Note: the PDK is modified. The flow below ran on ASAP7 with modified .lib files, in which the cells' delays, pin capacitances and power were randomly rescaled. The results are therefore not those of the original ASAP7. The other PDK files (.lef, .gds, wire RC) are unchanged.

==> src/rtl/pipeline_hazard_ctrl.sv <==
// Hazard controller: derives per-register stall/bubble vectors from cache misses,
// load-use hazards, taken branches and a two-phase LDI/STI access sequencer.
module pipeline_hazard_ctrl #(
    parameter int NUM_REGS   = 5,
    parameter int REG_ADDR_W = 3,
    parameter int BR_LEVEL   = 3,
    parameter int CNT_W      = 16
) (
    input  logic                  i_clk,
    input  logic                  i_rst,
    input  logic                  i_if_req,
    input  logic                  i_if_resp,
    input  logic                  i_mem_read,
    input  logic                  i_mem_write,
    input  logic                  i_mem_resp,
    input  logic                  i_ind_start,
    input  logic [REG_ADDR_W-1:0] i_id_src1,
    input  logic [REG_ADDR_W-1:0] i_id_src2,
    input  logic                  i_id_src1_v,
    input  logic                  i_id_src2_v,
    input  logic [REG_ADDR_W-1:0] i_ex_dest,
    input  logic                  i_ex_is_load,
    input  logic                  i_br_taken,
    output logic [NUM_REGS-1:0]   o_stall,
    output logic [NUM_REGS-1:0]   o_bubble,
    output logic                  o_pc_redirect,
    output logic                  o_ind_phase,
    output logic                  o_ind_busy,
    output logic [CNT_W-1:0]      o_stall_cycles
);

    localparam int LW = $clog2(NUM_REGS + 1);

    typedef enum logic [1:0] {
        IND_IDLE,
        IND_ADDR,
        IND_DATA
    } ind_state_t;

    ind_state_t       r_state;
    ind_state_t       w_state_nxt;
    logic             w_ind_stall;
    logic             w_imiss;
    logic             w_dmiss;
    logic             w_load_use;
    logic             w_full;
    logic             w_flush;
    logic [LW-1:0]    w_level;
    logic [CNT_W-1:0] r_cnt;

    always_ff @(posedge i_clk) begin
        if (i_rst) begin
            r_state <= IND_IDLE;
        end else begin
            r_state <= w_state_nxt;
        end
    end

    // The start cycle already stalls, so the LDI/STI never advances past MEM.
    always_comb begin
        w_state_nxt = r_state;
        w_ind_stall = 1'b0;
        case (r_state)
            IND_IDLE: begin
                if (i_ind_start) begin
                    w_state_nxt = IND_ADDR;
                    w_ind_stall = 1'b1;
                end
            end
            IND_ADDR: begin
                w_ind_stall = 1'b1;
                if (i_mem_resp) begin
                    w_state_nxt = IND_DATA;
                end
            end
            IND_DATA: begin
                if (i_mem_resp) begin
                    w_state_nxt = IND_IDLE;
                end else begin
                    w_ind_stall = 1'b1;
                end
            end
            default: begin
                w_state_nxt = IND_IDLE;
            end
        endcase
    end

    assign w_imiss    = i_if_req & ~i_if_resp;
    assign w_dmiss    = (i_mem_read | i_mem_write) & ~i_mem_resp;
    assign w_load_use = i_ex_is_load &
                        ((i_id_src1_v & (i_id_src1 == i_ex_dest)) |
                         (i_id_src2_v & (i_id_src2 == i_ex_dest)));
    assign w_full     = w_dmiss | w_ind_stall;
    assign w_flush    = i_br_taken & ~w_full;

    // Sources are ordered by increasing level, so the last match is the max.
    always_comb begin
        w_level = '0;
        if (w_imiss) begin
            w_level = LW'(1);
        end
        if (w_load_use) begin
            w_level = LW'(2);
        end
        if (w_full) begin
            w_level = LW'(NUM_REGS);
        end
    end

    always_comb begin
        o_stall  = '0;
        o_bubble = '0;
        for (int i = 0; i < NUM_REGS; i++) begin
            if (w_flush && (i <= BR_LEVEL)) begin
                o_stall[i]  = 1'b0;
                o_bubble[i] = (i >= 1);
            end else begin
                o_stall[i]  = (i < int'(w_level));
                o_bubble[i] = (i != 0) && (i == int'(w_level));
            end
        end
        if (i_rst) begin
            o_stall  = '0;
            o_bubble = {{(NUM_REGS-1){1'b1}}, 1'b0};
        end
    end

    assign o_pc_redirect = w_flush & ~i_rst;
    assign o_ind_phase   = (r_state == IND_DATA) & ~i_rst;
    assign o_ind_busy    = (r_state != IND_IDLE) & ~i_rst;

    always_ff @(posedge i_clk) begin
        if (i_rst) begin
            r_cnt <= '0;
        end else if ((|o_stall) && (r_cnt != {CNT_W{1'b1}})) begin
            r_cnt <= r_cnt + 1'b1;
        end
    end

    assign o_stall_cycles = r_cnt;

endmodule

==> config.mk <==
export PLATFORM = asap7
export DESIGN_NAME = pipeline_hazard_ctrl
export DESIGN_NICKNAME = d
export VERILOG_FILES = /design/src/rtl/pipeline_hazard_ctrl.sv
export SDC_FILE = /design/constraint.sdc
export NUM_CORES = 1
export LEC_CHECK = 0
export ABC_CLOCK_PERIOD_IN_PS = 330
export BUFFER_PORTS_ARGS = -buffer_cell BUFx2_ASAP7_75t_R
export CAP_MARGIN = 0
export CORE_UTILIZATION = 35
export CORNER = TC
export DETAILED_ROUTE_END_ITERATION = 12
export GPL_TIMING_DRIVEN = 0
export MAX_ROUTING_LAYER = M5
export PLACE_DENSITY = 0.65
export SLEW_MARGIN = 20
export SYNTH_ARGS = -nofsm -noshare
export SYNTH_HDL_FRONTEND = slang
export SYNTH_SLANG_ARGS = --single-unit
export TC_NLDM_LIB_FILES = /design/modified/asap7sc7p5t_AO_RVT_TT_nldm_211120.lib /design/modified/asap7sc7p5t_INVBUF_RVT_TT_nldm_220122.lib /design/modified/asap7sc7p5t_OA_RVT_TT_nldm_211120.lib /design/modified/asap7sc7p5t_SIMPLE_RVT_TT_nldm_211120.lib /design/modified/asap7sc7p5t_SEQ_RVT_TT_nldm_220123.lib
==> constraint.sdc <==
# times in ps, capacitances in fF
create_clock -name i_clk -period 330 [get_ports i_clk]
set_input_delay 66 -clock i_clk [delete_from_list [all_inputs] [get_ports i_clk]]
set_output_delay 66 -clock i_clk [all_outputs]
set_load 1 [all_outputs]
==> asap7_excerpts/config.mk <==
# Some lines of asap7/config.mk
# The design's config.mk overrides what is set with ?=.
export DONT_USE_CELLS          = *x1p*_ASAP7* *xp*_ASAP7*
export DONT_USE_CELLS          += SDF* ICG*
export PLACE_DENSITY ?= 0.60
export MIN_ROUTING_LAYER       ?= M2
export MIN_CLK_ROUTING_LAYER   ?= M4
export MAX_ROUTING_LAYER       ?= M7
==> asap7_excerpts/tech.lef <==
# Some lines of asap7/lef/asap7_tech_1x_201209.lef
LAYER M2
  TYPE ROUTING ;
  DIRECTION HORIZONTAL ;
  WIDTH 0.018 ;
  PITCH 0.045 0.036 ;
END M2
LAYER M3
  TYPE ROUTING ;
  DIRECTION VERTICAL ;
  PITCH 0.036 ;
  WIDTH 0.018 ;
END M3
LAYER M4
  TYPE ROUTING ;
  DIRECTION HORIZONTAL ;
  PITCH 0.048 ;
  WIDTH 0.024 ;
END M4
LAYER M5
  TYPE ROUTING ;
  DIRECTION VERTICAL ;
  PITCH 0.048 ;
  WIDTH 0.024 ;
END M5
LAYER M6
  TYPE ROUTING ;
  DIRECTION HORIZONTAL ;
  PITCH 0.064 ;
  WIDTH 0.032 ;
END M6
LAYER M7
  TYPE ROUTING ;
  DIRECTION VERTICAL ;
  PITCH 0.064 ;
  WIDTH 0.032 ;
  TYPE ROUTING ;
  DIRECTION VERTICAL ;
END M7
# Some lines of asap7/lef/asap7sc7p5t_28_R_1x_220121a.lef
SITE asap7sc7p5t
  CLASS CORE ;
  SIZE 0.054 BY 0.270 ;
END asap7sc7p5t
==> asap7_excerpts/setRC.tcl <==
# Some lines of asap7/setRC.tcl
# Resistance in kohm and capacitance in fF, per um of wire. Final timing uses extracted values instead.
set_layer_rc -layer M2 -resistance 4.62311E-02 -capacitance 1.84542E-01
set_layer_rc -layer M3 -resistance 3.63251E-02 -capacitance 1.53955E-01
set_layer_rc -layer M4 -resistance 2.03083E-02 -capacitance 1.89434E-01
set_layer_rc -layer M5 -resistance 1.93005E-02 -capacitance 1.71593E-01
set_layer_rc -layer M6 -resistance 1.18619E-02 -capacitance 1.76146E-01
set_layer_rc -layer M7 -resistance 1.25311E-02 -capacitance 1.47030E-01
set_wire_rc -signal -resistance 3.23151E-02 -capacitance 1.73323E-01
set_wire_rc -clock -resistance 5.13971E-02 -capacitance 1.44549E-01
==> asap7_excerpts/modified/cells.lib <==
/* modified .lib (not the original values) */
/* An excerpt, not the whole library; the values are the modified ones that the flow read. It holds,
   for a selection of cell families, the type with the most total area after synthesis of run 1. It
   also covers part of the worst setup path after synthesis of run 1. Delay tables are given for
   some arcs of that path, cut to the rows and columns near its slews and loads. The other tables
   are samples, cut to their first index points. Units and nominal conditions, the same in each
   file, are given once. Other cells, attributes and tables are omitted. */
/* /design/modified/asap7sc7p5t_AO_RVT_TT_nldm_211120.lib (modified) */
library (asap7sc7p5t_AO_RVT_TT_nldm_211120) {
  delay_model : table_lookup;
  capacitive_load_unit (1,ff);
  leakage_power_unit : "1pW";
  time_unit : "1ps";
  voltage_unit : "1V";
  nom_voltage : 0.7;
  lu_table_template (delay_template_7x7_x1) {
    variable_1 : input_net_transition;
    variable_2 : total_output_net_capacitance;
  }
  cell (AO21x1_ASAP7_75t_R) {
    area : 0.08748;
    leakage_power () {
      value : 180.786;
    }
    pin (Y) {
      direction : output;
      function : "(A1 * A2) + (B)";
    }
    pin (A1) {
      direction : input;
      capacitance : 0.567145;
    }
    pin (A2) {
      direction : input;
      capacitance : 0.58142;
    }
    pin (B) {
      direction : input;
      capacitance : 0.582152;
    }
  }
  cell (AOI21x1_ASAP7_75t_R) {
    area : 0.11664;
    pin (Y) {
      direction : output;
      function : "(!A1 * !B) + (!A2 * !B)";
      timing () {
        related_pin : "A2";
        timing_sense : negative_unate;
        timing_type : combinational;
        cell_rise (delay_template_7x7_x1) {
          index_1 ("10, 20, 40");
          index_2 ("0.36, 0.72, 1.44");
          values ( \
            "8.87835, 10.1135, 12.6052", \
            "10.8481, 12.2812, 14.9376", \
            "13.6366, 15.3785, 18.5798" \
          );
        }
      }
    }
    pin (A1) {
      direction : input;
      capacitance : 1.13477;
    }
    pin (A2) {
      direction : input;
      capacitance : 0.982555;
    }
    pin (B) {
      direction : input;
      capacitance : 1.15706;
    }
  }
}
/* /design/modified/asap7sc7p5t_INVBUF_RVT_TT_nldm_220122.lib (modified) */
library (asap7sc7p5t_INVBUF_RVT_TT_nldm_211120) {
  lu_table_template (delay_template_7x7_x1) {
    variable_1 : input_net_transition;
    variable_2 : total_output_net_capacitance;
  }
  cell (BUFx2_ASAP7_75t_R) {
    area : 0.0729;
    leakage_power () {
      value : 201.91;
    }
    pin (Y) {
      direction : output;
      function : "A";
    }
    pin (A) {
      direction : input;
      capacitance : 0.544965;
    }
  }
  cell (BUFx6f_ASAP7_75t_R) {
    area : 0.1458;
    pin (Y) {
      direction : output;
      function : "A";
      timing () {
        related_pin : "A";
        timing_sense : positive_unate;
        timing_type : combinational;
        cell_fall (delay_template_7x7_x1) {
          index_1 ("5, 10, 20");
          index_2 ("5.76, 11.52");
          values ( \
            "21.7252, 26.2369", \
            "23.9234, 28.4443", \
            "28.1747, 32.696" \
          );
        }
      }
    }
    pin (A) {
      direction : input;
      capacitance : 1.22693;
    }
  }
  cell (INVx1_ASAP7_75t_R) {
    area : 0.04374;
    leakage_power () {
      value : 66.5064;
    }
    pin (Y) {
      direction : output;
      function : "!A";
      timing () {
        related_pin : "A";
        timing_sense : negative_unate;
        timing_type : combinational;
        cell_rise (delay_template_7x7_x1) {
          index_1 ("5, 10, 20");
          index_2 ("0.72, 1.44");
          values ( \
            "6.28551, 8.95554", \
            "7.91642, 10.5705", \
            "10.5498, 13.8944" \
          );
        }
      }
    }
    pin (A) {
      direction : input;
      capacitance : 0.533138;
    }
  }
}
/* /design/modified/asap7sc7p5t_OA_RVT_TT_nldm_211120.lib (modified) */
library (asap7sc7p5t_OA_RVT_TT_nldm_211120) {
  lu_table_template (delay_template_7x7_x1) {
    variable_1 : input_net_transition;
    variable_2 : total_output_net_capacitance;
  }
  power_lut_template (power_template_7x7_x1) {
    variable_1 : input_transition_time;
    variable_2 : total_output_net_capacitance;
  }
  cell (OAI21x1_ASAP7_75t_R) {
    area : 0.11664;
    leakage_power () {
      value : 240.946;
    }
    pin (Y) {
      direction : output;
      function : "(!A1 * !A2) + (!B)";
      timing () {
        related_pin : "A1";
        timing_sense : negative_unate;
        timing_type : combinational;
        cell_rise (delay_template_7x7_x1) {
          index_1 ("5, 10");
          index_2 ("0.72, 1.44");
          values ( \
            "9.40176, 11.9951", \
            "10.7822, 13.4016" \
          );
        }
      }
      internal_power () {
        related_pin : "B";
        when : "(!A1 * A2)";
        rise_power (power_template_7x7_x1) {
          index_1 ("5, 10, 20");
          index_2 ("0.72, 1.44, 2.88");
          values ( \
            "0.319615, 0.323048, 0.328564", \
            "0.310305, 0.316522, 0.318782", \
            "0.30626, 0.308077, 0.315244" \
          );
        }
      }
    }
    pin (A1) {
      direction : input;
      capacitance : 1.05678;
    }
    pin (A2) {
      direction : input;
      capacitance : 0.904872;
    }
    pin (B) {
      direction : input;
      capacitance : 1.18816;
    }
  }
}
/* /design/modified/asap7sc7p5t_SIMPLE_RVT_TT_nldm_211120.lib (modified) */
library (asap7sc7p5t_SIMPLE_RVT_TT_nldm_211120) {
  lu_table_template (delay_template_7x7_x1) {
    variable_1 : input_net_transition;
    variable_2 : total_output_net_capacitance;
  }
  power_lut_template (power_template_7x7_x1) {
    variable_1 : input_transition_time;
    variable_2 : total_output_net_capacitance;
  }
  cell (AND3x1_ASAP7_75t_R) {
    area : 0.08748;
    leakage_power () {
      value : 145.094;
    }
    pin (Y) {
      direction : output;
      function : "(A * B * C)";
      timing () {
        related_pin : "A";
        timing_sense : positive_unate;
        timing_type : combinational;
        cell_rise (delay_template_7x7_x1) {
          index_1 ("5, 10, 20");
          index_2 ("0.72, 1.44");
          values ( \
            "16.4274, 19.2642", \
            "17.3993, 20.2715", \
            "19.5488, 22.3385" \
          );
        }
      }
    }
    pin (A) {
      direction : input;
      capacitance : 0.648731;
    }
    pin (B) {
      direction : input;
      capacitance : 0.608317;
    }
    pin (C) {
      direction : input;
      capacitance : 0.607519;
    }
  }
  cell (NAND2x1_ASAP7_75t_R) {
    area : 0.08748;
    leakage_power () {
      value : 122.256;
    }
    pin (Y) {
      direction : output;
      function : "(!A) + (!B)";
      timing () {
        related_pin : "A";
        timing_sense : negative_unate;
        timing_type : combinational;
        cell_rise (delay_template_7x7_x1) {
          index_1 ("5, 10, 20");
          index_2 ("0.72, 1.44");
          values ( \
            "9.54693, 12.274", \
            "11.1251, 13.9417", \
            "14.4906, 17.2541" \
          );
        }
      }
    }
    pin (A) {
      direction : input;
      capacitance : 0.851557;
    }
    pin (B) {
      direction : input;
      capacitance : 0.851685;
    }
  }
  cell (NOR2x1_ASAP7_75t_R) {
    area : 0.08748;
    leakage_power () {
      value : 146.892;
    }
    pin (Y) {
      direction : output;
      function : "(!A * !B)";
      timing () {
        related_pin : "A";
        timing_sense : negative_unate;
        timing_type : combinational;
        cell_rise (delay_template_7x7_x1) {
          index_1 ("5, 10");
          index_2 ("0.72, 1.44, 2.88");
          values ( \
            "8.45149, 11.0064, 16.0395", \
            "9.82071, 12.3957, 17.455" \
          );
        }
      }
    }
    pin (A) {
      direction : input;
      capacitance : 1.1816;
    }
    pin (B) {
      direction : input;
      capacitance : 1.20027;
    }
  }
  cell (OR3x1_ASAP7_75t_R) {
    area : 0.08748;
    leakage_power () {
      value : 233.136;
    }
    pin (Y) {
      direction : output;
      function : "(A) + (B) + (C)";
      timing () {
        related_pin : "C";
        timing_sense : positive_unate;
        timing_type : combinational;
        cell_fall (delay_template_7x7_x1) {
          index_1 ("10, 20, 40, 80");
          index_2 ("0.72, 1.44, 2.88");
          values ( \
            "34.3073, 38.5515, 45.5728", \
            "36.7717, 41.0101, 48.0023", \
            "41.1235, 45.4036, 52.4442", \
            "47.3546, 51.8165, 59.1016" \
          );
        }
      }
      internal_power () {
        related_pin : "C";
        rise_power (power_template_7x7_x1) {
          index_1 ("5, 10, 20");
          index_2 ("0.72, 1.44");
          values ( \
            "0.123646, 0.128819", \
            "0.119087, 0.124164", \
            "0.114342, 0.118312" \
          );
        }
      }
    }
    pin (A) {
      direction : input;
      capacitance : 0.461377;
    }
    pin (B) {
      direction : input;
      capacitance : 0.431388;
    }
    pin (C) {
      direction : input;
      capacitance : 0.431611;
    }
  }
  cell (OR5x1_ASAP7_75t_R) {
    area : 0.11664;
    pin (Y) {
      direction : output;
      function : "(A) + (B) + (C) + (D) + (E)";
      timing () {
        related_pin : "D";
        timing_sense : positive_unate;
        timing_type : combinational;
        cell_fall (delay_template_7x7_x1) {
          index_1 ("10, 20");
          index_2 ("0.72, 1.44");
          values ( \
            "54.0746, 59.4361", \
            "56.4592, 61.7997" \
          );
        }
      }
    }
    pin (A) {
      direction : input;
      capacitance : 0.402996;
    }
    pin (B) {
      direction : input;
      capacitance : 0.36634;
    }
    pin (C) {
      direction : input;
      capacitance : 0.365045;
    }
    pin (D) {
      direction : input;
      capacitance : 0.365536;
    }
    pin (E) {
      direction : input;
      capacitance : 0.394636;
    }
  }
  cell (TIELOx1_ASAP7_75t_R) {
    area : 0.04374;
    leakage_power () {
      value : 1.77148;
    }
    pin (L) {
      direction : output;
      function : "0";
    }
  }
  cell (XNOR2x2_ASAP7_75t_R) {
    area : 0.16038;
    leakage_power () {
      value : 307.498;
    }
    pin (Y) {
      direction : output;
      function : "(A * B) + (!A * !B)";
      timing () {
        related_pin : "A";
        timing_sense : positive_unate;
        timing_type : combinational;
        when : "B";
        cell_rise (delay_template_7x7_x1) {
          index_1 ("5, 10");
          index_2 ("1.44, 2.88");
          values ( \
            "20.5566, 24.0258", \
            "21.6404, 25.1092" \
          );
        }
      }
    }
    pin (A) {
      direction : input;
      capacitance : 0.826757;
    }
    pin (B) {
      direction : input;
      capacitance : 0.799296;
    }
  }
}
/* /design/modified/asap7sc7p5t_SEQ_RVT_TT_nldm_220123.lib (modified) */
library (asap7sc7p5t_SEQ_RVT_TT_nldm_220123) {
  lu_table_template (delay_template_7x7) {
    variable_1 : input_net_transition;
    variable_2 : total_output_net_capacitance;
  }
  power_lut_template (passive_power_template_7x1) {
    variable_1 : input_transition_time;
  }
  cell (DFFHQNx1_ASAP7_75t_R) {
    area : 0.2916;
    leakage_power () {
      value : 526.098;
    }
    pin (QN) {
      direction : output;
      function : "IQN";
      timing () {
        related_pin : "CLK";
        timing_sense : non_unate;
        timing_type : rising_edge;
        cell_fall (delay_template_7x7) {
          index_1 ("5, 10, 20");
          index_2 ("2.88, 5.76");
          values ( \
            "61.8921, 74.9398", \
            "63.7173, 76.7653", \
            "67.152, 80.2033" \
          );
        }
      }
    }
    pin (CLK) {
      direction : input;
      capacitance : 0.384536;
      internal_power () {
        when : "(!D * !QN)";
        fall_power (passive_power_template_7x1) {
          index_1 ("5, 10");
          values ( \
            "0.677128, 0.673078" \
          );
        }
      }
    }
    pin (D) {
      direction : input;
      capacitance : 0.452646;
    }
    ff (IQN,IQNN) {
      clocked_on : "CLK";
      next_state : "!D";
    }
  }
}
Results with the modified .lib:
The excerpt's cells in the synthesized netlist of run 1
- cells by type (cell type ; number ; area of all instances (um2)):
    DFFHQNx1 ; 18 ; 5.249
    OR3x1 ; 14 ; 1.225
    OAI21x1 ; 9 ; 1.050
    INVx1 ; 22 ; 0.962
    XNOR2x2 ; 6 ; 0.962
    AO21x1 ; 10 ; 0.875
    AOI21x1 ; 7 ; 0.816
    BUFx2 ; 11 ; 0.802
    AND3x1 ; 7 ; 0.612
    NOR2x1 ; 7 ; 0.612
    BUFx6f ; 3 ; 0.437
    OR5x1 ; 1 ; 0.117
    NAND2x1 ; 1 ; 0.087
    TIELOx1 ; 1 ; 0.044
    other types (15) ; 37 ; 4.432
    all cells ; 154 ; 18.283

Cell delays on the worst setup path before layout of run 1
Ideal clock, no wire load.
- path kind: register to register
- clock arrival at the launching flip-flop: 0.0 ps
- arc by arc (cell type ; pins ; transitions ; input slew (ps) ; fanout ; load (fF) ; cell delay (ps) ; output arrival (ps)):
    DFFHQNx1 ; CLK to QN ; rise to fall ; 0.0 ; 5 ; 3.01 ; 60.7 ; 60.7
    OR4x2 ; B to Y ; fall to fall ; 37.6 ; 6 ; 3.31 ; 66.4 ; 127.1
    OR3x1 ; B to Y ; fall to fall ; 28.5 ; 1 ; 1.23 ; 41.8 ; 168.9
    BUFx6f ; A to Y ; fall to fall ; 18.4 ; 10 ; 7.65 ; 29.0 ; 197.8
    OR5x1 ; D to Y ; fall to fall ; 16.2 ; 2 ; 1.34 ; 60.1 ; 258.0
    OR3x1 ; C to Y ; fall to fall ; 24.7 ; 1 ; 0.98 ; 39.3 ; 297.3
    AOI21x1 ; A2 to Y ; fall to rise ; 16.4 ; 1 ; 0.45 ; 10.5 ; 307.8
- data arrival time: 307.8 ps
- data required time: 307.7 ps
- setup slack: -0.1 ps

Results with the modified .lib:
==> results of run 1 <==
## through the flow
step,setup WS (ps),hold slack (ps),utilization
6_report,0.6841,40.79,0.4971
5_1_grt,-10.10,38.55,0.4971
4_1_cts,0.3021,40.32,0.4931
3_5_place_dp,-23.92,56.68,0.4621
3_3_place_gp,-24.69,56.21,0.4621
2_1_floorplan,1.951,53.53,-
## worst paths after layout
check / from / to / slack, ps / depth (start not counted)
hold / removal: i_mem_resp / r_state[1] / 41 / 3
hold reg to reg: o_stall_cycles[14] / o_stall_cycles[14] / 55 / 1
setup reg to reg: o_stall_cycles[4] / o_stall_cycles[6] / 0.7 / 8
setup / recovery: o_stall_cycles[4] / o_stall_cycles[6] / 0.7 / 8
## per-layer routing
layer | part of all wire | GRT usage | up-vias
M7 | 0 | - | -
M3 | 0.45 | 0.1112 | 82
M4 | 0.11 | 0.03471 | 15
M6 | 0 | - | 0
M1 | - | - | 653
M5 | 0.018 | 0.01043 | 0
M2 | 0.42 | 0.1297 | 802
## cell type report
cell class / count / area share
buffer: 15 / 0.06108
multi-input combinational: 96 / 0.4142
tie: 1 / 0.001745
clock buffer: 4 / 0.01571
sequential: 18 / 0.2094
tap: 52 / 0.06050
timing repair buffer: 64 / 0.1955
inverter: 23 / 0.04188
## cell families (layout without fill, tap and decap cells)
group / after synthesis / after routing / share of synthesized area
AND/OR/NAND/NOR: 50 / 50 / 0.2632
AO/OA/AOI/OAI: 40 / 40 / 0.2520
buffers and inverters: 39 / 106 / 0.1427
flip-flops: 18 / 18 / 0.2871
XOR/XNOR: 6 / 6 / 0.05263
other: 1 / 1 / 0.002392
## worst min-delay path: stages
cell	delay (ps)
BUFx2	19
AND3x1	12
OA21x2	19
## power groups by stage
stage / registers (mW) / clock network [mW] / logic, mW
6_report: 0.0783 / 0.0504 / 0.0470
3_5_place_dp: 0.0822 / 0 / 0.0417
5_1_grt: 0.0783 / 0.0526 / 0.0490
3_3_place_gp: 0.0823 / 0 / 0.0416
4_1_cts: 0.0783 / 0.0512 / 0.0476
2_1_floorplan: 0.0820 / 0 / 0.0266
## what timing repair did
item	in CTS	in global routing
setup buffers	13	3
pin swaps	1	1
resized for setup	2	1
endpoints found under the setup margin	20	8
## layout by cell type, fill, tap and decap left out, drive strengths merged, types with 5 or more instances in the layout
cell / Yosys / final
BUF: 16 / 83
INV: 23 / 23
DFFHQN: 18 / 18
OR3: 15 / 15
AO21: 10 / 10
OAI21: 9 / 9
OR4: 9 / 9
AOI21: 7 / 7
AND3: 7 / 7
NOR2: 7 / 7
XNOR2: 6 / 6
OA21: 5 / 5
OA211: 5 / 5
## sequential cells by signal, indices dropped and copies added, names as in the netlist
name	cells
o_stall_cycles	16
r_state	2
==> key figures, run 1 <==
Detailed routing
  • Final wirelength: approximately 400 um
  • DRC Markers: 0
  • M2 WL: around 170 um
  • M4 routed WL: 42 um
  • Routed Antenna Nets: 0
  • M3 WL post-DR: 181 um
  • Routed WL per cell: 1.465 um
  • DRT iter0 DRCs: 22
  • Via density: 5.685
  • Vias: 1552
  • DR pass1 iterations: 3

Floorplan
  • Ports: 50
  • Initial core utilization: 0.3626
  • Die area: 85.14 um^2
  • Die Y: 9.227 um
  • Core box area: 50.42 um^2
  • Row cnt: 26
  • Die X: slightly above 9 um

Run status
  • Status: complete, no violations

Clocking
  • CTS H-tree depth: 1
  • Clock latency at the later pin of the worst-skew pair: between 50 and 60 ps
  • CTS tree: done
  • Reg clk slew, reported paths: approximately 35 ps
  • CTS buffer count: 3
  • Root Buffer: BUFx2
  • Clock buffer depth: 2
  • Hold_buf cts: 0
  • Clk sinks: 18

Place
  • DP Wirelength: 299 um
  • Placer congestion estimate: 0.5786
  • Post-Place Cells: about 250
  • Area after DPL: roughly 23 um^2
  • I/O Buffers: 48

Yosys
  • Top post-synthesis cells by area: DFFHQNx1 (29%), OR3x1 (6.7%), OAI21x1 (5.7%)
  • YS warnings: 1
  • Post-synth top area share: 0.2871
  • Register area share after synthesis: 0.2871
  • Synth top cells by count: INVx1 (22), DFFHQNx1 (18), OR3x1 (14), BUFx2 (11), AO21x1 (10)
  • Distinct cells, synth: 29
  • Top-count cell post-synth: INVx1
  • Most used DFF post-synth: DFFHQNx1
  • Flops & latches, synth: 18
  • Cell taking the most area after synthesis: DFFHQNx1
  • Synthesized cell area: approximately 18 um^2
  • Net count after synthesis: 175
  • Synthesized area per cell: 0.1187 um^2
  • Cells after Synth: 154
  • Async set or reset register ratio after synthesis: 0

Layout
  • Layout Cells excl Fill: about 270
  • Nets: 243
  • P&R area growth vs syn: 37.08%
  • Share of cells above drive strength 1: 0.5068
  • Fill count: around 300
  • Design area: 25.06 um^2
  • Antenna Diode Count: 0
  • Reg area: 5.249 um^2
  • Multi-input logic area: 10.38 um^2

Power
  • Pwr dens: 7010 mW/mm^2
  • Seq pwr share: 0.445
  • Sw power: 0.03729 mW
  • Worst IR Drop VDD: approximately 2200 uV
  • Cell-internal power: 0.1384 mW
  • P_leak: 42.52 nW
  • Comb pwr share: 0.268
  • Clock network power share: 0.287
  • Sw Ratio: 0.2123
  • Total power: 0.1757 mW

STA
  • Endpoints failing setup: 0
  • Worst slew pin tran: 72.70 ps
  • Fmax achieved: 3.037 GHz
  • Worst Skew: 3.523 ps
  • Fin. Hold Viols: 0
  • RSZ-0062 raised after global routing: yes
  • Crit share post-route: 0.9979
  • Setup TNS: 0 ps
  • Slew headroom: 0.7728
  • Final-report max-slew violation count: 0
  • Final min period: between 300 and 400 ps

Worst setup path
  • Critical path's most frequent cell: OR4x1
  • Slowest CP cell: DFFHQNx1
  • Buffer and inverter count on the worst path: 2
  • Maximum fanout along the worst path: 10
  • Arrival @ worst endpoint: 371 ps
  • CP Capture Type: flop
  • Worst-path cell chain: OR4x1, OR3x1, BUFx6f, NOR3x2, BUFx12f, OR4x1, OR4x1, OAI21x1
  • Critical Setup Path Class: reg -> reg
  • Family with the most delay on the worst path: simple AND/OR/NAND/NOR gates
  • Critical path required time: 372 ps
  • CP Launch Type: flop
  • CP peak stage delay: between 70 and 80 ps

Global route
  • First-pass GRT wire length: 653 um
  • Gr usage total: 0.07636
  • Number of global-route vias before repair: roughly 1500
  • Largest net degree at the start of global routing: 11
  • Total grt overflow: 0

Min path
  • Worst Hold Class: in -> reg

Flow run
  • Max-cap violation count: 0
(Power assumes the default switching activity.)
==> inputs of run 2 (changes only) <==
--- a/config.mk
+++ b/config.mk
@@ -5,6 +5,7 @@
 export SDC_FILE = /design/constraint.sdc
 export NUM_CORES = 1
 export LEC_CHECK = 0
+export ABC_AREA = 1
 export ABC_CLOCK_PERIOD_IN_PS = 330
 export BUFFER_PORTS_ARGS = -buffer_cell BUFx2_ASAP7_75t_R
 export CAP_MARGIN = 0
@@ -13,7 +14,7 @@
 export DETAILED_ROUTE_END_ITERATION = 12
 export GPL_TIMING_DRIVEN = 0
 export MAX_ROUTING_LAYER = M5
-export PLACE_DENSITY = 0.65
+export PLACE_DENSITY = 0.73
 export SLEW_MARGIN = 20
 export SYNTH_ARGS = -nofsm -noshare
 export SYNTH_HDL_FRONTEND = slang
Results with the modified .lib:
==> key figures, run 2 <==
Global route
  • Total grt overflow: 0 (unchanged)
  • Largest net degree at the start of global routing: 11 (unchanged)
  • Number of global-route vias before repair: 1497 (was 1541)
  • First-pass GRT wire length: 590 um (was 653 um)
  • Gr usage total: 0.06563 (was 0.07636)

Floorplan
  • Die Y: 9.617 um (was 9.227 um)
  • Row cnt: 27 (was 26)
  • Die area: 92.49 um^2 (was 85.14 um^2)
  • Initial core utilization: 0.3685 (was 0.3626)
  • Die X: 9.617 um (was 9.227 um)
  • Ports: 50 (unchanged)
  • Core box area: 55.11 um^2 (was 50.42 um^2)

Place
  • Placer congestion estimate: 0.5235 (was 0.5786)
  • I/O Buffers: 47 (was 48)
  • Worst slack, placed: 23.04 ps (was -23.92 ps)
  • DP Wirelength: 303.5 um (was 299 um)

Clocking
  • Root Buffer: BUFx2 (unchanged)
  • CTS tree: done (unchanged)
  • Reg clk slew, reported paths: 35 ps (about the same)
  • CTS buffer count: 3 (unchanged)
  • Clock latency at the later pin of the worst-skew pair: 54 ps (about the same)
  • CTS H-tree depth: 1 (unchanged)
  • Clock buffer depth: 2 (unchanged)
  • Clk sinks: 18 (unchanged)
  • Hold_buf cts: 0 (unchanged)

Detailed routing
  • M2 WL: 142 um (was 169 um)
  • Routed WL per cell: 1.252 um (was 1.465 um)
  • Via density: 5.178 (was 5.685)
  • DR pass1 iterations: 3 (unchanged)
  • M3 WL post-DR: 158 um (was 181 um)
  • Final wirelength: 358 um (was 400 um)
  • DRT iter0 DRCs: 8 (was 22)
  • Vias: 1481 (was 1552)
  • Routed Antenna Nets: 0 (unchanged)
  • M4 routed WL: 19 um (was 42 um)
  • DRC Markers: 0 (unchanged)

STA
  • Fmax achieved: 3.040 GHz (was 3.037 GHz)
  • Fin. Hold Viols: 0 (unchanged)
  • Final min period: 329.0 ps (was 329.3 ps)
  • Worst Skew: 4.211 ps (was 3.523 ps)
  • Crit share post-route: 0.9969 (was 0.9979)
  • Worst slew pin tran: 78.43 ps (was 72.70 ps)
  • Slew headroom: 0.7549 (was 0.7728)
  • Endpoints failing setup: 0 (unchanged)
  • Post-route setup slack: 1.028 ps (was 0.6841 ps)
  • RSZ-0062 raised after global routing: yes (unchanged)
  • Final-report max-slew violation count: 0 (unchanged)

Worst setup path
  • CP peak stage delay: 73 ps (about the same)
  • CP Launch Type: flop (unchanged)
  • Maximum fanout along the worst path: 5 (was 10)
  • Worst-path cell chain: AO21x2, AOI21x1, AO21x2, NOR2x1, AOI21x1, BUFx3 (was OR4x1, OR3x1, BUFx6f, NOR3x2, BUFx12f, OR4x1, OR4x1, OAI21x1)
  • Arrival @ worst endpoint: 263 ps (was 371 ps)
  • Reg-to-Reg End: o_stall_cycles[3] (was o_stall_cycles[6])
  • Critical Setup Path Class: reg -> out (was reg -> reg)
  • R2R depth: 9 (was 8)
  • Slowest CP cell: DFFHQNx1 (unchanged)
  • Critical path required time: 264 ps (was 372 ps)
  • R2R Setup Slk: 23 ps (was 0.7 ps)
  • Reg2reg start: o_stall_cycles[0] (was o_stall_cycles[4])
  • CP Capture Type: primary output (was flop)

Power
  • Pwr dens: 7063 mW/mm^2 (was 7010 mW/mm^2)
  • Sw Ratio: 0.2287 (was 0.2123)
  • Clock network power share: 0.272 (was 0.287)
  • Seq pwr share: 0.439 (was 0.445)
  • Cell-internal power: 0.1410 mW (was 0.1384 mW)
  • Comb pwr share: 0.289 (was 0.268)
  • Worst IR Drop VDD: 1636 uV (was 2153 uV)
  • Sw power: 0.04179 mW (was 0.03729 mW)
  • P_leak: 37.46 nW (was 42.52 nW)

Run status
  • Status: complete, no violations (unchanged)

Layout
  • Most common cell after layout, fill and taps aside: BUFx2 (unchanged)
  • Max reg flops: 16 (unchanged)
  • Nets: 254 (was 243)
  • Final core utilization: 0.4696 (was 0.4971)
  • P&R area growth vs syn: 27.42% (was 37.08%)
  • Fill count: 335 (was 293)
  • Commonest non-fill, non-tap cells in the layout: BUFx2 (54), NAND2x1 (37), INVx1 (22), AOI21x1 (20), DFFHQNx1 (18) (was BUFx2 (60), INVx1 (20), BUFx3 (18), DFFHQNx1 (18), OR3x1 (14))
  • Antenna Diode Count: 0 (unchanged)
  • Share of cells above drive strength 1: 0.4397 (was 0.5068)

Min path
  • Hold EP: o_stall_cycles[4] (was r_state[1])
  • Hold depth: 2 (was 3)
  • Hold_sp: i_rst (was i_mem_resp)
  • Worst Hold Class: in -> reg (unchanged)

Yosys
  • Top post-synthesis cells by area: DFFHQNx1 (26%), NAND2x1 (16%), AOI21x1 (11%) (was DFFHQNx1 (29%), OR3x1 (6.7%), OAI21x1 (5.7%))
  • Distinct cells, synth: 23 (was 29)
  • Net count after synthesis: 200 (was 175)
  • Synth top cells by count: NAND2x1 (37), INVx1 (23), AOI21x1 (20), DFFHQNx1 (18), XOR2x2 (13) (was INVx1 (22), DFFHQNx1 (18), OR3x1 (14), BUFx2 (11), AO21x1 (10))
  • Cells after Synth: 179 (was 154)
  • Register area share after synthesis: 0.2584 (was 0.2871)
  • YS warnings: 1 (unchanged)
  • Synthesized area per cell: 0.1135 um^2 (was 0.1187 um^2)
  • Most used DFF post-synth: DFFHQNx1 (unchanged)
  • Synthesized cell area: 20.31 um^2 (was 18.28 um^2)
  • Post-synth top area share: 0.2584 (was 0.2871)
  • Cell taking the most area after synthesis: DFFHQNx1 (unchanged)
  • Flops & latches, synth: 18 (unchanged)
  • Async set or reset register ratio after synthesis: 0 (unchanged)
  • Top-count cell post-synth: NAND2x1 (was INVx1)

Flow run
  • Max-cap violation count: 0 (unchanged)
[run 2: cell types whose count changed after synthesis, sizes merged, moves of 8 or more]
cell,before,now
OR3,15,0
OR4,9,0
XOR2,0,13
AOI21,7,20
NAND2,1,38
INV,23,31
[run 2: cells by family after synthesis]
family | Yosys count | share of synthesized area
AO/OA/AOI/OAI | 34 | 0.1845
other | 1 | 0.002154
XOR/XNOR | 13 | 0.1027
buffers and inverters | 42 | 0.1256
AND/OR/NAND/NOR | 71 | 0.3266
flip-flops | 18 | 0.2584
[run 2: metrics by stage]
| step | cells | area [um^2] | TNS [ps] | hold WS (ps) | total power [mW] |
|---|---|---|---|---|---|
| after floorplan | 179 | 20.31 | 0 | 65.93 | 0.1190 |
| after global placement | 280 | 25.31 | 0 | 68.22 | 0.1349 |
| after detailed placement | 280 | 25.31 | 0 | 69.24 | 0.1352 |
| after CTS | 285 | 25.78 | -0.3092 | 23.26 | 0.1830 |
| after global routing | 286 | 25.88 | -21.51 | 21.12 | 0.1879 |
| final | 286 | 25.88 | 0 | 24.50 | 0.1828 |
[run 2: worst max-delay path by stage]
stage / from / endpoint / slack [ps] / depth (start not counted)
finish: r_state[0] / o_bubble[1] / 1 / 6
global route: r_state[0] / o_bubble[1] / -13 / 6
CTS: r_state[0] / o_bubble[1] / -0.3 / 7
detailed placement: i_mem_resp / o_stall_cycles[2] / 23 / 11
global placement: o_stall_cycles[0] / o_stall_cycles[0] / 25 / 9
floorplan: o_stall_cycles[0] / o_stall_cycles[0] / 45 / 9
[run 2: what timing repair did]
| item | 4_1_cts | 5_1_grt |
|---|---|---|
| pin swaps | 4 | 4 |
| endpoints found under the setup margin | 4 | 2 |
| setup buffers | 2 | 1 |
| gates resized for setup | 3 | 1 |
[run 2: per-layer routing]
metal  vias to the layer above  GRT usage  share of wire
M7                           -          -              0
M6                           0          -              0
M5                           0    0.02859           0.10
M4                          40    0.01734          0.053
M3                          64    0.09723           0.44
M2                         729     0.1037           0.40
M1                         648          -              -
[run 2: layout make-up]
cell class                      instances  area (um^2)  share of cell area
Inverter                               31        1.487             0.05746
Buffer                                 10       0.9331             0.03606
Tie cell                                1      0.04374            0.001690
Sequential cell                        18        5.249              0.2028
Multi-Input combinational cell        118        12.48              0.4823
Timing Repair Buffer                   50        3.718              0.1437
Clock buffer                            4       0.3937             0.01521
Tap cell                               54        1.575             0.06085
[run 2: power by group through the flow]
| stage | combinational [mW] | sequential (mW) | clock [mW] |
|---|---|---|---|
| finish | 0.0529 | 0.0803 | 0.0496 |
| CTS | 0.0524 | 0.0803 | 0.0504 |
| detailed placement | 0.0516 | 0.0837 | 0 |
| floorplan | 0.0355 | 0.0835 | 0 |
| global placement | 0.0512 | 0.0837 | 0 |
| global route | 0.0553 | 0.0804 | 0.0522 |
[run 2: critical path: cells and delay by family, from the launching register on]
kind / cells / cell delay [ps]
compound gates: 4 / 96
buf+inv: 1 / 22
flops: 1 / 73
simple gates: 1 / 17
==> inputs of run 3 (changes only) <==
==> constraint.sdc (replaced) <==
# times in ps, capacitances in fF
create_clock -name i_clk -period 330 [get_ports i_clk]
set_input_delay 33 -clock i_clk [delete_from_list [all_inputs] [get_ports i_clk]]
set_output_delay 33 -clock i_clk [all_outputs]
set_load 1 [all_outputs]
Results with the modified .lib:
==> key figures, run 3 (same netlist as run 2, synthesis figures left out) <==
Clocking
  • Clock latency at the later pin of the worst-skew pair: 54 ps (about the same)
  • Clk sinks: 18 (unchanged)
  • CTS buffer count: 3 (unchanged)
  • CTS tree: done (unchanged)
  • Post-cts resize count: 0 (was 3)
  • Clock buffer depth: 2 (unchanged)
  • Reg clk slew, reported paths: 35 ps (about the same)
  • Root Buffer: BUFx2 (unchanged)
  • CTS H-tree depth: 1 (unchanged)

Min path
  • Hold_sp: i_mem_resp (was i_rst)
  • Hold depth: 3 (was 2)
  • Worst Hold Class: in -> reg (unchanged)
  • Hold EP: r_state[1] (was o_stall_cycles[4])

STA
  • Fmax achieved: 3.195 GHz (was 3.040 GHz)
  • Fin. Hold Viols: 0 (unchanged)
  • RSZ-0062 raised after global routing: no (was yes)
  • Worst Skew: 4.246 ps (was 4.211 ps)
  • Setup TNS: 0 ps (unchanged)
  • Endpoints failing setup: 0 (unchanged)
  • Slew headroom: 0.7551 (was 0.7549)
  • Final-report max-slew violation count: 0 (unchanged)
  • Crit share post-route: 0.9485 (was 0.9969)
  • Final min period: 313.0 ps (was 329.0 ps)
  • Worst slew pin tran: 78.37 ps (was 78.43 ps)

Worst setup path
  • R2R Setup Slk: 23 ps (about the same)
  • Critical path required time: 297 ps (was 264 ps)
  • Worst-path cell chain: NAND3x1, AOI21x1, AO21x1, BUFx6f, AOI21x1, BUFx2 (was AO21x2, AOI21x1, AO21x2, NOR2x1, AOI21x1, BUFx3)
  • CP Capture Type: primary output (unchanged)
  • Buffer and inverter count on the worst path: 2 (was 1)
  • Critical path's most frequent cell: AOI21x1
  • CP Launch Type: flop (unchanged)
  • R2R depth: 9 (unchanged)
  • Critical Setup Path Class: reg -> out (unchanged)
  • Slowest CP cell: DFFHQNx1 (unchanged)
  • Reg2reg start: o_stall_cycles[0] (unchanged)
  • Family with the most delay on the worst path: flip-flops (was compound AO/OA/AOI/OAI gates)
  • Reg-to-Reg End: o_stall_cycles[3] (unchanged)
  • Arrival @ worst endpoint: 280 ps (was 263 ps)
  • Maximum fanout along the worst path: 5 (unchanged)
  • CP peak stage delay: 73 ps (about the same)

Global route
  • Gr usage total: 0.06552 (was 0.06563)
  • Largest net degree at the start of global routing: 11 (unchanged)
  • First-pass GRT wire length: 590 um (unchanged)
  • Total grt overflow: 0 (unchanged)
  • Number of global-route vias before repair: 1499 (was 1497)

Floorplan
  • Die area: 92.49 um^2 (unchanged)
  • Ports: 50 (unchanged)
  • Row cnt: 27 (unchanged)
  • Core box area: 55.11 um^2 (unchanged)
  • Die Y: 9.617 um (unchanged)
  • Die X: 9.617 um (unchanged)
  • Initial core utilization: 0.3685 (unchanged)

Layout
  • P&R area growth vs syn: 26.92% (was 27.42%)
  • Antenna Diode Count: 0 (unchanged)
  • Nets: 253 (was 254)
  • Most common cell after layout, fill and taps aside: BUFx2 (unchanged)
  • Max reg flops: 16 (unchanged)
  • Share of cells above drive strength 1: 0.4286 (was 0.4397)
  • Commonest non-fill, non-tap cells in the layout: BUFx2 (57), NAND2x1 (37), INVx1 (23), AOI21x1 (20), DFFHQNx1 (18) (was BUFx2 (54), NAND2x1 (37), INVx1 (22), AOI21x1 (20), DFFHQNx1 (18))

Detailed routing
  • Via density: 5.186 (was 5.178)
  • DRC Markers: 0 (unchanged)
  • DR pass1 iterations: 3 (unchanged)
  • Final wirelength: 354 um (was 358 um)
  • Routed Antenna Nets: 0 (unchanged)
  • Routed WL per cell: 1.242 um (was 1.252 um)
  • Vias: 1478 (was 1481)
  • DRT iter0 DRCs: 13 (was 8)

Power
  • Seq pwr share: 0.443 (was 0.439)
  • Sw power: 0.04159 mW (was 0.04179 mW)
  • Total power: 0.1814 mW (was 0.1828 mW)
  • Clock network power share: 0.274 (was 0.272)
  • Sw Ratio: 0.2293 (was 0.2287)
  • Comb pwr share: 0.284 (was 0.289)
  • P_leak: 37.06 nW (was 37.46 nW)
  • Pwr dens: 7036 mW/mm^2 (was 7063 mW/mm^2)
  • Worst IR Drop VDD: 1636 uV (about the same)
  • Cell-internal power: 0.1397 mW (was 0.1410 mW)

Run status
  • Status: complete, no violations (unchanged)

Place
  • DP Wirelength: 303.5 um (unchanged)
  • I/O Buffers: 47 (unchanged)
  • Placer congestion estimate: 0.5235 (unchanged)

Flow run
  • Max-cap violation count: 0 (unchanged)
run 3: changes by cell type in the layout (fill, tap and decap cells not counted):
| cell | delta |
|---|---|
| AO21x1 | +1 |
| BUFx6f | +1 |
| AO21x2 | -1 |
| INVx1 | +1 |
| BUFx3 | -5 |
| BUFx2 | +3 |
| INVx2 | -1 |
run 3: how the worst max path moves through the flow:
stage	startpoint	endpoint	slack, ps	cells past startpoint
after detailed placement	o_stall_cycles[0]	o_stall_cycles[2]	25	9
after global routing	r_state[0]	o_stall[0]	1	6
final	r_state[0]	o_stall[0]	17	6
after global placement	o_stall_cycles[0]	o_stall_cycles[0]	25	9
after floorplan	o_stall_cycles[0]	o_stall_cycles[0]	45	9
after CTS	r_state[0]	o_stall[0]	14	6
run 3: final cells by class:
type / instances / area, um^2
fill: 330 / 29.34
inverter: 31 / 1.473
tap: 54 / 1.575
buffer: 11 / 1.079
sequential: 18 / 5.249
timing repair buffer: 48 / 3.499
multi-input combinational: 118 / 12.47
clock buffer: 4 / 0.3937
tie: 1 / 0.04374
run 3: worst reg2reg max path, stage delays in order, from the launching register on:
cell and delay (ps):
DFFHQNx1 77, NOR2x1 26, AND4x1 35, AND4x1 24
BUFx3 30, NAND3x1 19, NAND2x2 25, BUFx6f 35
NAND2x1 13, AOI21x1 10
run 3: what timing repair did:
| item | CTS | global route |
|---|---|---|
| endpoints found under the hold margin | 4 | 0 |
| setup buffers | 0 | 0 |
| hold buffers | 1 | 0 |
| endpoints found under the setup margin | 0 | 0 |
run 3: metal layers:
metal | GRT usage | share of wire | vias up | wire length [um]
M1 | - | - | 646 | -
M2 | 0.1037 | 0.39 | 728 | 139
M3 | 0.09688 | 0.44 | 64 | 156
M4 | 0.01734 | 0.054 | 40 | 19
M5 | 0.02859 | 0.11 | 0 | 38
M6 | - | 0 | 0 | 0
M7 | - | 0 | - | 0
run 3: stage by stage:
step | setup slack [ps] | hold slack (ps) | utilization | cells | cell area [um^2]
after CTS | 14.03 | 6.886 | 0.4677 | 285 | 25.78
final | 16.98 | 8.069 | 0.4677 | 285 | 25.78
after global placement | 25.18 | 55.60 | 0.4593 | 280 | 25.31
after global routing | 1.275 | 3.684 | 0.4677 | 285 | 25.78
after detailed placement | 24.96 | 56.15 | 0.4593 | 280 | 25.31
after floorplan | 44.74 | 49.46 | - | 179 | 20.31
run 3: power by group through the flow:
stage	sequential, mW	clock (mW)	combinational [mW]
final	0.0803	0.0496	0.0514
after global routing	0.0804	0.0522	0.0539
after CTS	0.0803	0.0504	0.0519
after detailed placement	0.0837	0	0.0516
after global placement	0.0837	0	0.0512
after floorplan	0.0835	0	0.0355
